--- src/rtl/mem_ctrl_pkg.sv ---
// Shared encodings for the memory access controller: access sizes, FSM states
// and small decode helpers.
package mem_ctrl_pkg;

    localparam logic [1:0] SZ_BYTE = 2'b00;
    localparam logic [1:0] SZ_HALF = 2'b01;
    localparam logic [1:0] SZ_WORD = 2'b10;

    typedef enum logic [2:0] {
        ST_IDLE      = 3'd0,
        ST_ACCESS    = 3'd1,
        ST_CAPTURE   = 3'd2,
        ST_WRITEBACK = 3'd3,
        ST_RESP      = 3'd4
    } state_t;

    // Encoding 2'b11 behaves as a word access.
    function automatic logic is_word(input logic [1:0] size);
        return size[1];
    endfunction

    function automatic logic misaligned(input logic [1:0] size, input logic [1:0] lsb);
        logic bad;
        if (size == SZ_HALF) begin
            bad = lsb[0];
        end else if (is_word(size)) begin
            bad = (lsb != 2'b00);
        end else begin
            bad = 1'b0;
        end
        return bad;
    endfunction

endpackage

--- src/rtl/mem_lane_fmt.sv ---
// Big-endian lane formatting: load extraction/extension and sub-word store
// merge against the word read back from memory.
module mem_lane_fmt
    import mem_ctrl_pkg::*;
(
    input  logic [1:0]  size,
    input  logic        sext,
    input  logic [31:0] wdata,
    input  logic [31:0] mem_do,
    output logic [31:0] load_data,
    output logic [31:0] merged
);

    // The addressed byte sits in the top lane of mem_do.
    always_comb begin
        load_data = mem_do;
        merged    = mem_do;
        case (size)
            SZ_BYTE: begin
                load_data = {{24{sext & mem_do[31]}}, mem_do[31:24]};
                merged    = {wdata[7:0], mem_do[23:0]};
            end
            SZ_HALF: begin
                load_data = {{16{sext & mem_do[31]}}, mem_do[31:16]};
                merged    = {wdata[15:0], mem_do[15:0]};
            end
            default: begin
                load_data = mem_do;
                merged    = wdata;
            end
        endcase
    end

endmodule

--- src/rtl/mem_access_ctrl.sv ---
// CPU-side memory access controller with read-modify-write for sub-word stores.
// Optional misalignment trap is enabled by defining MEMCTL_MISALIGN_TRAP_EN.
module mem_access_ctrl
    import mem_ctrl_pkg::*;
#(
    parameter int ADDR_W = 12
)
(
    input  logic              clk,
    input  logic              rst,
    input  logic              req,
    input  logic              we,
    input  logic [1:0]        size,
    input  logic              sext,
    input  logic [ADDR_W-1:0] addr,
    input  logic [31:0]       wdata,
    output logic              ready,
    output logic              done,
    output logic [31:0]       rdata,
    output logic              err,
    output logic [ADDR_W-1:0] mem_a,
    output logic [31:0]       mem_di,
    output logic              mem_wr,
    input  logic [31:0]       mem_do
);

    state_t             state;
    logic               ready_r;
    logic               done_r;
    logic               mem_wr_r;
    logic [31:0]        rdata_r;
    logic [31:0]        mem_di_r;
    logic [31:0]        wdata_r;
    logic [ADDR_W-1:0]  addr_r;
    logic               we_r;
    logic               sext_r;
    logic [1:0]         size_r;
    logic [31:0]        load_data;
    logic [31:0]        merged;
`ifdef MEMCTL_MISALIGN_TRAP_EN
    logic               err_r;
`endif

    mem_lane_fmt u_lane_fmt (
        .size      (size_r),
        .sext      (sext_r),
        .wdata     (wdata_r),
        .mem_do    (mem_do),
        .load_data (load_data),
        .merged    (merged)
    );

    // Access sequencer; every output it drives is registered.
    always_ff @(posedge clk) begin
        if (rst) begin
            state    <= ST_IDLE;
            ready_r  <= 1'b1;
            done_r   <= 1'b0;
            mem_wr_r <= 1'b0;
            rdata_r  <= 32'd0;
`ifdef MEMCTL_MISALIGN_TRAP_EN
            err_r    <= 1'b0;
`endif
        end else begin
            done_r   <= 1'b0;
            mem_wr_r <= 1'b0;
`ifdef MEMCTL_MISALIGN_TRAP_EN
            err_r    <= 1'b0;
`endif
            case (state)
                ST_IDLE: begin
                    ready_r <= 1'b1;
                    if (req) begin
                        addr_r   <= addr;
                        we_r     <= we;
                        size_r   <= size;
                        sext_r   <= sext;
                        wdata_r  <= wdata;
                        mem_di_r <= wdata;
                        ready_r  <= 1'b0;
`ifdef MEMCTL_MISALIGN_TRAP_EN
                        if (misaligned(size, addr[1:0])) begin
                            state  <= ST_RESP;
                            done_r <= 1'b1;
                            err_r  <= 1'b1;
                        end else begin
                            state    <= ST_ACCESS;
                            mem_wr_r <= we & is_word(size);
                        end
`else
                        state    <= ST_ACCESS;
                        mem_wr_r <= we & is_word(size);
`endif
                    end
                end
                ST_ACCESS: begin
                    if (we_r && is_word(size_r)) begin
                        state  <= ST_RESP;
                        done_r <= 1'b1;
                    end else begin
                        state <= ST_CAPTURE;
                    end
                end
                // mem_do now reflects the word addressed during ACCESS.
                ST_CAPTURE: begin
                    if (we_r) begin
                        mem_di_r <= merged;
                        mem_wr_r <= 1'b1;
                        state    <= ST_WRITEBACK;
                    end else begin
                        rdata_r <= load_data;
                        done_r  <= 1'b1;
                        state   <= ST_RESP;
                    end
                end
                ST_WRITEBACK: begin
                    state  <= ST_RESP;
                    done_r <= 1'b1;
                end
                ST_RESP: begin
                    state   <= ST_IDLE;
                    ready_r <= 1'b1;
                end
                default: begin
                    state   <= ST_IDLE;
                    ready_r <= 1'b1;
                end
            endcase
        end
    end

    // Reset suppresses side effects within the very cycle it is asserted.
    assign mem_wr = mem_wr_r & ~rst;
    assign done   = done_r & ~rst;
`ifdef MEMCTL_MISALIGN_TRAP_EN
    assign err    = err_r & ~rst;
`else
    assign err    = 1'b0;
`endif
    assign ready  = ready_r;
    assign rdata  = rdata_r;
    assign mem_a  = addr_r;
    assign mem_di = mem_di_r;

endmodule

--- config.mk ---
export PLATFORM = ihp-sg13g2
export DESIGN_NAME = mem_access_ctrl
export DESIGN_NICKNAME = d
export VERILOG_FILES = /design/src/rtl/mem_ctrl_pkg.sv /design/src/rtl/mem_lane_fmt.sv /design/src/rtl/mem_access_ctrl.sv
export SDC_FILE = /design/constraint.sdc
export NUM_CORES = 1
export LEC_CHECK = 0
export BUFFER_PORTS_ARGS = -buffer_cell sg13g2_buf_4
export CAP_MARGIN = 15
export CORE_ASPECT_RATIO = 0.75
export CORE_MARGIN = 25
export CORE_UTILIZATION = 30
export CTS_BUF_LIST = sg13g2_buf_4 sg13g2_buf_8
export CTS_CLUSTER_DIAMETER = 120
export DETAILED_ROUTE_END_ITERATION = 10
export PLACE_DENSITY = 0.5
export SLEW_MARGIN = 20
export SYNTH_ARGS = -nofsm -noshare
export SYNTH_HDL_FRONTEND = slang
export SYNTH_SLANG_ARGS = --single-unit
--- constraint.sdc ---
create_clock -name clk -period 1.28 [get_ports clk]
set_input_delay 0.128 -clock clk [delete_from_list [all_inputs] [get_ports clk]]
set_output_delay 0.128 -clock clk [all_outputs]
set_load 0.05 [all_outputs]
Word level (Yosys, flattened, before mapping)

Index checks and enable logic that the tools add are counted.

Equality and inequality tests: 6
Muxes and demuxes: 17
Bitwise operators: 6
Reduce and logical (&&, ||, !) cells: 8

Operators by type and width:

| cell                                                            | number |
|---|---|
| 32-bit case mux with 2 select lines                             | 3 |
| 32-bit two-way mux                                              | 2 |
| 3-bit case mux with 4 select lines                              | 1 |
| 3-bit two-way mux                                               | 3 |
| 3-bit by 2-bit == test with 1-bit output, second input constant | 2 |
| 1-bit two-way mux                                               | 5 |
| 1-bit AND                                                       | 4 |
| 2-bit inequality test, second input constant                    | 2 |
| 1-bit case mux with 2 select lines                              | 2 |
| 4-bit AND reduction                                             | 1 |
| 3-bit by 1-bit == test with 1-bit output, second input constant | 1 |
| 3-bit logical NOT                                               | 1 |
| 1-bit case mux with 3 select lines                              | 1 |
| 3-bit AND reduction                                             | 1 |
| 3-bit OR reduction                                              | 1 |
| 2-bit by 1-bit == test with 1-bit output, second input constant | 1 |
| 2-bit logical NOT                                               | 1 |
| 1-bit inverter                                                  | 2 |
| 2-bit AND reduction                                             | 1 |
| 2-bit nonzero test                                              | 1 |
| 1-bit logical AND                                               | 1 |

Input port bits: 83
Bits in registers: 118
Output and inout port bits: 80

Longest topological paths before layout

Gate-level depths: netlist of run 1.

Depth after elaboration: 4
Depth in mapped cells: 8
Mapped depth without buffers: 4

Hierarchy

Synthesis of run 1 repeated with hierarchy kept, for this count alone.

Cells, all modules: 530
Area total of the unflattened synthesis: 11250.8 um2

Modules (own cells, without submodules):

| module          | times used | cells each | seq. area each (um2) | area an instance (um2) |
|---|---|---|---|---|
| mem_access_ctrl | 1          | 385        | 5780.7               | 9289.7 |
| mem_lane_fmt    | 1          | 145        | 0.0                  | 1961.1 |

Worst setup path after synthesis of run 1

OpenSTA, ideal clock, no wires.

Path kind: register to register
From: reg state[0]
To: reg mem_di_r[3] (netlist: mem_di[3])
Buffers on the path: 3
Setup time: 123 ps
Required time: 1157 ps
Clock period less this slack: 1033 ps
Path slack: 247 ps
Arrival: 910 ps
Stages on the path, launching flop included: 8
Path through: dfrbpq_1 buf_16 nor2_2 and2_2 buf_8 buf_16 mux2_1 mux2_1

Longest elaborated chain between the ends: 3
Elaborated cells on any way between the ends: 7
Those cells by class: eq/ne (3); mux (1); reduce/logical (3)

Ends and longest elaborated chain:

| what                                                                                 | line                   | text |
|---|---|---|
| start, declared                                                                      | mem_access_ctrl.sv:27  | `state_t state;` |
| start signal, assigned                                                               | mem_access_ctrl.sv:56  | `state <= ST_IDLE;` |
| start signal, assigned                                                               | mem_access_ctrl.sv:91  | `state <= ST_ACCESS;` |
| start signal, assigned                                                               | mem_access_ctrl.sv:98  | `state <= ST_RESP;` |
| 3-bit by 2-bit == test with 1-bit output / 3-bit logical NOT (equally long branches) | mem_access_ctrl.sv:70  | `case (state)` |
| 2-bit inequality test (no source line) / 2-bit nonzero test (equally long branches)  | n/a                    |  |
| 4-bit AND reduction (no source line)                                                 | n/a                    |  |
| end signal, assigned                                                                 | mem_access_ctrl.sv:79  | `mem_di_r <= wdata;` |
| end signal, assigned                                                                 | mem_access_ctrl.sv:107 | `mem_di_r <= merged;` |
| end, declared                                                                        | mem_access_ctrl.sv:32  | `logic [31:0] mem_di_r;` |

Parallel ways exist; a longest one is shown, timed or not.
A chain may end at the register's enable or synchronous reset.

Final worst setup path of run 1

From: reg size_r[0]
To: reg rdata_r[1] (netlist: rdata[1])

Longest elaborated chain between the ends: 2
Elaborated cells on any way between the ends: 3
Those cells by class: eq/ne (1); mux (1); reduce/logical (1)

Ends and longest elaborated chain:

| what                                                                                 | line                   | text |
|---|---|---|
| start, declared                                                                      | mem_access_ctrl.sv:37  | `logic [1:0] size_r;` |
| start signal, assigned                                                               | mem_access_ctrl.sv:76  | `size_r <= size;` |
| 2-bit by 1-bit == test with 1-bit output / 2-bit logical NOT (equally long branches) | mem_lane_fmt.sv:18     | `case (size)` |
| 32-bit case mux with 2 select lines *                                                | mem_lane_fmt.sv:18     |  |
| end signal, assigned                                                                 | mem_access_ctrl.sv:111 | `rdata_r <= load_data;` |
| end, declared                                                                        | mem_access_ctrl.sv:31  | `logic [31:0] rdata_r;` |

Mark *: on every way between the ends. The rest lies on a longest branch, timed or not.

==> flow_summary_export.csv, run 1 <==
group,metric,value,unit
finish,layout-area-overhead-vs-synth,41.7,%
clock_network,cts_buffers,49,
routing,average_detailed_routed_wire_length_per_instance,30.7,µm
clock_network,ctsLongestPathBuffers,3,
finish,final_common_cell,"buf_4",
worst_setup_path,kind_of_critical_path,"register to register",
status,violations,"fanout limit",
routing,wl_metal2,15.3,mm
job,maxCapViolations,0,
routing,post_route_wl,28.0,mm
routing,route.detailed.drc,0,
worst_setup_path,crit_path_top_delay_cell,"dfrbpq_1",
worst_setup_path,worst-endpoint-required,1.45,ns
floorplanning,design.portCount,163,
global_routing,antenna_violations_before_repair,0,
timing,final-setup-viol-count,0,
routing,drt_first_iter_violations,162,
clock_network,cts.sink_count,118,
yosys,ys_seq_elements,118,
clock_network,clk_pin_slew,0.03,ns
floorplanning,core_area,36100,µm²
timing,final_hold_viol_count,0,
global_routing,grt_pass1_wl,41.1,mm
routing,drtAntennaViolNets,0,
routing,count_of_tritonroute_iterations_in_the_first_routing_pass,4,
worst_setup_path,crit_path_max_incr_delay,0.23,ns
placed_design,io_buffer_count,161,
timing,timing.slew.headroom,89.9,%
timing,achievable-frequency,839,MHz
timing,min_period_over_period,93.1,%
clock_network,clock_tree_from_tritoncts,"built",
worst_setup_path,worst-endpoint-arrival,1.36,ns
timing,final_layout_worst_hold_slack,0.0233,ns
timing,final_max_slew_viol_count,0,
routing,routed-via-count,4680,
finish,n_antenna_cell,0,
power_and_ir_drop,cellLeakagePower,1390,nW
finish,nets,988,
power_and_ir_drop,power.density,1030,nW/µm²
clock_network,cts_root_buf,"buf_8",
power_and_ir_drop,peakVddDrop,14200,µV
finish,final_cell_mix,"168 x buf_4, 140 x mux2_1, 118 x dfrbpq_1, 118 x tiehi, 55 x buf_8",
global_routing,gr-usage-all-layers,6.31,%
yosys,proportion_of_synthesized_chip_area_in_sequential_cells,51.7,%
floorplanning,die_area,59300,µm²
yosys,synth.yosys.warnings,1,
timing,finalClockSkew,0.00738,ns
global_routing,grt_max_degree,17,
worst_setup_path,cp_top_family,"buffers and inverters",
timing,unrepaired_setup_endpoints_after_global_routing,"false",
timing,timing.final.crit_period,1.19,ns
worst_setup_path,internal_reg_to_reg_setup_slack,0.09,ns
timing,fin_tns_setup,0,ns
placed_design,post-dp-hpwl,23.3,mm
placed_design,place_congestion,0.530,
worst_setup_path,crit_top_cell,"mux2_1",
finish,drive_above_1_share,27.7,%
yosys,unique_masters_post_synth,33,
worst_setup_path,crit_path_cell_trace,"buf_4 > buf_8 > buf_2 > mux2_1 > mux2_1 > nand2b_1 > a21oi_1",
clock_network,clock_latency_reported_for_the_late_side_of_the_worst_skew_pair,0.30,ns
timing,fanout_violations,1,
floorplanning,number_of_tap_instances,0,
yosys,netlist_instances,525,
floorplanning,die_width,273,µm
floorplanning,chipHeight,217,µm
worst_setup_path,start_kind,"register",
worst_setup_path,worstPathMaxFanout,8,
floorplanning,num_rows,43,
yosys,netlist_area,11200,µm²
timing,tightestPinTransition,0.253,ns
status,outcome,"finished with violations",
yosys,avg_inst_size_synth,21.3,µm²
routing,dr_wl_metal3,12.6,mm
floorplanning,initial_utilization,31.0,%
routing,detailroute.wirelength.metal4,171,µm
worst_setup_path,critical_path_end_type,"register",
min_path,min_path_type,"primary input to register",
worst_setup_path,critical_path.n_buffers_inverters,3,
global_routing,grt_pass1_vias,5338,
clock_network,htree_num_levels,5,
global_routing,globalRouteOverflowTotal,0,
routing,routed_vias_inst,5.13,
-- worst paths after layout --
| path | from | to | cells past startpoint |
|---|---|---|---|
| worst min register to register | rdata[31] | rdata[31] | 2 |
| worst max-delay path | size_r[0] | rdata[1] | 7 |
| worst max register to register | size_r[0] | rdata[1] | 7 |
| worst min-delay path | wdata[10] | wdata_r[10] | 2 |
-- metrics by stage --
step / setup slack, ns / instance area (µm²) / std cells / total power, mW / utilization, %
2_1_floorplan: 0.247 / 12000 / 642 / 10.5 / -
3_3_place_gp: 0.162 / 14200 / 830 / 12.1 / 39.4
3_5_place_dp: 0.0185 / 14300 / 831 / 12.2 / 39.5
4_1_cts: 0.00387 / 15700 / 904 / 16.4 / 43.4
5_1_grt: 0.0306 / 15800 / 913 / 17.0 / 43.9
6_report: 0.0883 / 15800 / 913 / 16.3 / 43.9
-- area by class of cell --
class	instances	area, µm²
tie	119	864
timing repair buffer	255	3390
clock inverter	10	54.4
sequential	118	5780
multi-input combinational	338	4460
fill	2152	20300
clock buffer	49	1160
inverter	24	143
-- synth_stat cells --
| cell type | count | area share, % |
|---|---|---|
| nor2b_2 | 1 | 0.11 |
| nor3_2 | 1 | 0.15 |
| buf_2 | 13 | 1.1 |
| nand2b_1 | 8 | 0.65 |
| inv_8 | 1 | 0.16 |
| nor4_1 | 2 | 0.19 |
| nand3b_1 | 1 | 0.11 |
| mux2_2 | 3 | 0.54 |
| and2_2 | 1 | 0.097 |
| tielo | 1 | 0.065 |
| a22oi_1 | 23 | 2.2 |
| mux2_1 | 140 | 23 |
| a221oi_1 | 6 | 0.78 |
| or2_1 | 1 | 0.081 |
| nor2_2 | 2 | 0.19 |
| a21o_1 | 15 | 1.7 |
| tiehi | 1 | 0.065 |
| buf_8 | 3 | 0.63 |
| nor2_1 | 3 | 0.19 |
| nor2b_1 | 12 | 0.97 |
| buf_16 | 8 | 3.2 |
| nand2_2 | 13 | 1.3 |
| buf_4 | 13 | 1.7 |
| buf_1 | 6 | 0.39 |
| nand2_1 | 47 | 3.1 |
| and2_1 | 2 | 0.16 |
| or3_2 | 1 | 0.13 |
| o21ai_1 | 6 | 0.49 |
| nor3_1 | 3 | 0.24 |
| a21oi_1 | 46 | 3.7 |
| nand3_1 | 1 | 0.081 |
| dfrbpq_1 | 118 | 52 |
| inv_1 | 23 | 1.1 |
-- worst reg2reg max path, stage delays in order (launching register included) --
cell      delay (ns)
dfrbpq_1        0.23
buf_4           0.17
buf_8           0.09
buf_2           0.14
mux2_1          0.18
mux2_1          0.13
nand2b_1        0.05
a21oi_1         0.07
-- timing repair --
| action | CTS | global route |
|---|---|---|
| endpoints found under the setup margin | 0 | 10 |
| hold buffers | 14 | 9 |
| setup buffers | 0 | 0 |
| endpoints found under the hold margin | 15 | 9 |
| resized for setup | 0 | 3 |
-- metal layers --
layer   vias up  share of wire (%)  GRT usage, %
Metal3       29                 45          10.6
Metal5        -                  0             0
Metal1     2582                  -             -
Metal4        0               0.61        0.0358
Metal2     2069                 55          15.0
-- kinds of logic (layout without fill, tap and decap cells) --
group | count (synthesis) | in the layout | share of synthesized area (%)
and+or+nand+nor | 99 | 99 | 7.69
muxes | 143 | 143 | 23.3
other | 2 | 119 | 0.130
AOI/OAI and AO/OA | 96 | 96 | 8.93
buffers and inverters | 67 | 338 | 8.29
DFF | 118 | 118 | 51.7
-- sequential cells by signal, indices dropped and copies added, names as in the netlist --
signal / cells
size_r: 2
mem_a: 12
mem_wr_r: 1
ready: 1
mem_di: 32
wdata_r: 32
rdata: 32
we_r: 1
state: 3
sext_r: 1
done_r: 1
-- power breakdown --
part	switching, mW	internal, mW	total [mW]
combinational	2.60	2.43	5.02
sequential	0.522	6.57	7.09
clock	1.33	2.82	4.14
Power figures use the tool's default switching activity.
==> run 2: changes to the inputs <==
--- a/config.mk
+++ b/config.mk
@@ -17,4 +17,5 @@
 export SLEW_MARGIN = 20
 export SYNTH_ARGS = -nofsm -noshare
 export SYNTH_HDL_FRONTEND = slang
+export SYNTH_HIERARCHICAL = 1
 export SYNTH_SLANG_ARGS = --single-unit
==> flow_summary_export.csv, run 2 <==
group,metric,value,unit
yosys,synth_ff_type,"dfrbpq_1",
floorplanning,num_rows,43,
power_and_ir_drop,power.density,1040,nW/µm²
finish,nets,985,
worst_setup_path,worst-endpoint-required,1.45,ns
clock_network,clk_pin_slew,0.02,ns
worst_setup_path,worstRegToRegCells,5,
routing,wl_metal2,14.8,mm
clock_network,postCtsSetupBuffers,0,
worst_setup_path,internal_reg_to_reg_setup_slack,0.12,ns
floorplanning,design.portCount,163,
status,outcome,"finished with violations",
min_path,hold_depth,2,
worst_setup_path,worstPathMaxFanout,8,
timing,fanout_violations,1,
floorplanning,number_of_tap_instances,0,
worst_setup_path,worst-endpoint-arrival,1.33,ns
routing,drtAntennaViolNets,0,
timing,final_layout_worst_hold_slack,0.0260,ns
global_routing,antenna_violations_before_repair,0,
floorplanning,chipHeight,218,µm
min_path,min_to,"mem_a[3]",
clock_network,cts_root_buf,"buf_8",
routing,routed_vias_inst,5.28,
yosys,synth_top_cell_by_area,"dfrbpq_1",
yosys,synth.yosys.warnings,4,
yosys,ys_seq_elements,118,
power_and_ir_drop,peakVddDrop,17200,µV
floorplanning,initial_utilization,31.1,%
clock_network,cts_buffers,49,
worst_setup_path,start_kind,"primary input",
worst_setup_path,kind_of_critical_path,"primary input to register",
global_routing,grt_pass1_wl,42.1,mm
finish,drive_above_1_share,26.9,%
min_path,min_path_type,"primary input to register",
routing,post_route_wl,28.8,mm
placed_design,place_congestion,0.559,
job,maxCapViolations,0,
worst_setup_path,critical_path_end_type,"register",
finish,final.fill_count,2150,
worst_setup_path,r2r-start,"size_r[0]",
routing,detailroute.wirelength.metal4,204,µm
yosys,proportion_of_synthesized_chip_area_in_sequential_cells,51.4,%
yosys,most_instantiated_library_cell_after_synthesis,"mux2_1",
timing,fin_tns_setup,0,ns
status,violations,"fanout limit",
routing,drt_first_iter_violations,152,
yosys,main_combinational_cell_family_by_area_after_synthesis,"multiplexers",
timing,final_max_slew_viol_count,0,
timing,tightestPinTransition,0.251,ns
routing,route.detailed.drc,0,
clock_network,cts.sink_count,118,
yosys,synth.top_cells.by_area,"dfrbpq_1 51%, mux2_1 27%, o21ai_1 3.5%",
routing,dr_wl_metal3,13.8,mm
clock_network,clock_latency_reported_for_the_late_side_of_the_worst_skew_pair,0.30,ns
clock_network,htree_num_levels,5,
yosys,synthSimpleGateAreaFrac,6.97,%
finish,layout-area-overhead-vs-synth,41.1,%
timing,final-setup-viol-count,0,
floorplanning,die_area,59600,µm²
global_routing,gr-usage-all-layers,6.35,%
routing,routed-via-count,4807,
clock_network,post_cts_resize_count,0,
clock_network,ctsLongestPathBuffers,3,
routing,count_of_tritonroute_iterations_in_the_first_routing_pass,4,
placed_design,io_buffer_count,161,
yosys,synthesized_area_fraction_occupied_by_ao_oa_aoi_and_oai_cells,7.63,%
clock_network,cts-hold-fix-buffers,6,
yosys,netlist_area,11300,µm²
finish,final_cell_mix,"167 x mux2_1, 166 x buf_4, 118 x dfrbpq_1, 118 x tiehi, 53 x buf_8",
worst_setup_path,worst_r2r_dst,"mem_di[26]",
yosys,synthDominantCellAreaShare,51.4,%
yosys,netlist_instances,530,
min_path,hold_path.startpoint,"addr[3]",
finish,n_antenna_cell,0,
power_and_ir_drop,cellLeakagePower,1390,nW
timing,unrepaired_setup_endpoints_after_global_routing,"false",
timing,achievable-frequency,861,MHz
floorplanning,die_width,274,µm
finish,finish.utilization,43.9,%
yosys,netlist_top_cells_count,"167 x mux2_1, 118 x dfrbpq_1, 44 x o21ai_1",
yosys,synthXorXnorAreaFrac,0,%
global_routing,grt_max_degree,17,
floorplanning,core_area,36200,µm²
clock_network,clock_tree_from_tritoncts,"built",
timing,timing.slew.headroom,90.0,%
yosys,avg_inst_size_synth,21.2,µm²
yosys,post_synth_mux_area_share,27.3,%
placed_design,post-dp-hpwl,24.0,mm
timing,min_period_over_period,90.7,%
routing,average_detailed_routed_wire_length_per_instance,31.7,µm
global_routing,globalRouteOverflowTotal,0,
global_routing,grt_pass1_vias,5391,
timing,timing.final.crit_period,1.16,ns
finish,final_common_cell,"mux2_1",
timing,final_hold_viol_count,0,
yosys,unique_masters_post_synth,27,
timing,finalClockSkew,0.00500,ns
-- run 2: changes by cell type after synthesis, moves of 6 or more --
cell / previous run / this run
a221oi_1: 6 / 0
a22oi_1: 23 / 8
buf_1: 6 / 19
nand2b_1: 8 / 1
inv_1: 23 / 9
nand2_1: 47 / 38
mux2_1: 140 / 167
nand2_2: 13 / 1
nand3_1: 1 / 33
buf_4: 13 / 6
a21o_1: 15 / 0
o21ai_1: 6 / 44
nor2b_1: 12 / 5
-- run 2: metrics by stage --
step | area [µm²] | instances | total power, mW | setup WS, ns
CTS | 15700 | 902 | 16.7 | 0.100
floorplan | 12100 | 647 | 10.8 | 0.305
global route | 15900 | 910 | 17.3 | 0.0385
finish | 15900 | 910 | 16.5 | 0.119
global placement | 14400 | 837 | 12.4 | 0.146
detailed placement | 14400 | 837 | 12.5 | 0.111
-- run 2: final cells by class --
cell class	count	area (µm²)	share of cell area, %
Multi-Input combinational cell	353	4710	29.7
Clock inverter	10	54.4	0.343
Tie cell	119	864	5.44
Inverter	9	49.0	0.309
Clock buffer	49	1160	7.28
Timing Repair Buffer	252	3260	20.5
Sequential cell	118	5780	36.4
-- run 2: critical path, stage by stage --
cell           delay (ns)
dlygate4sd3_1        0.35
buf_4                0.11
buf_1                0.16
buf_2                0.15
buf_1                0.16
buf_1                0.19
a21oi_1              0.07
-- run 2: worst max path at each step --
stage	start	endpoint	slack, ns
final	rst	rdata[12]	0.12
after global routing	size_r[0]	mem_di[20]	0.04
after CTS	size_r[0]	mem_di[26]	0.10
after detailed placement	size_r[0]	mem_di[26]	0.11
after global placement	size_r[0]	mem_di[28]	0.15
after floorplan	size_r[0]	mem_di[17]	0.30
-- run 2: cell families after synthesis --
family,Yosys count
multiplexers,169
flip-flops,118
AO/OA/AOI/OAI,93
AND/OR/NAND/NOR,91
buffers and inverters,57
other,2
-- run 2: layer usage --
layer	track usage [%]	part of all wire (%)	vias to the layer above
Metal5	0	0	-
Metal3	11.3	48	37
Metal2	14.4	51	2149
Metal1	-	-	2621
Metal4	0	0.71	0
-- run 2: power by group --
group / internal [mW] / switching [mW]
registers: 6.59 / 0.578
clock network: 2.82 / 1.33
logic: 2.56 / 2.66
total: 12.0 / 4.57
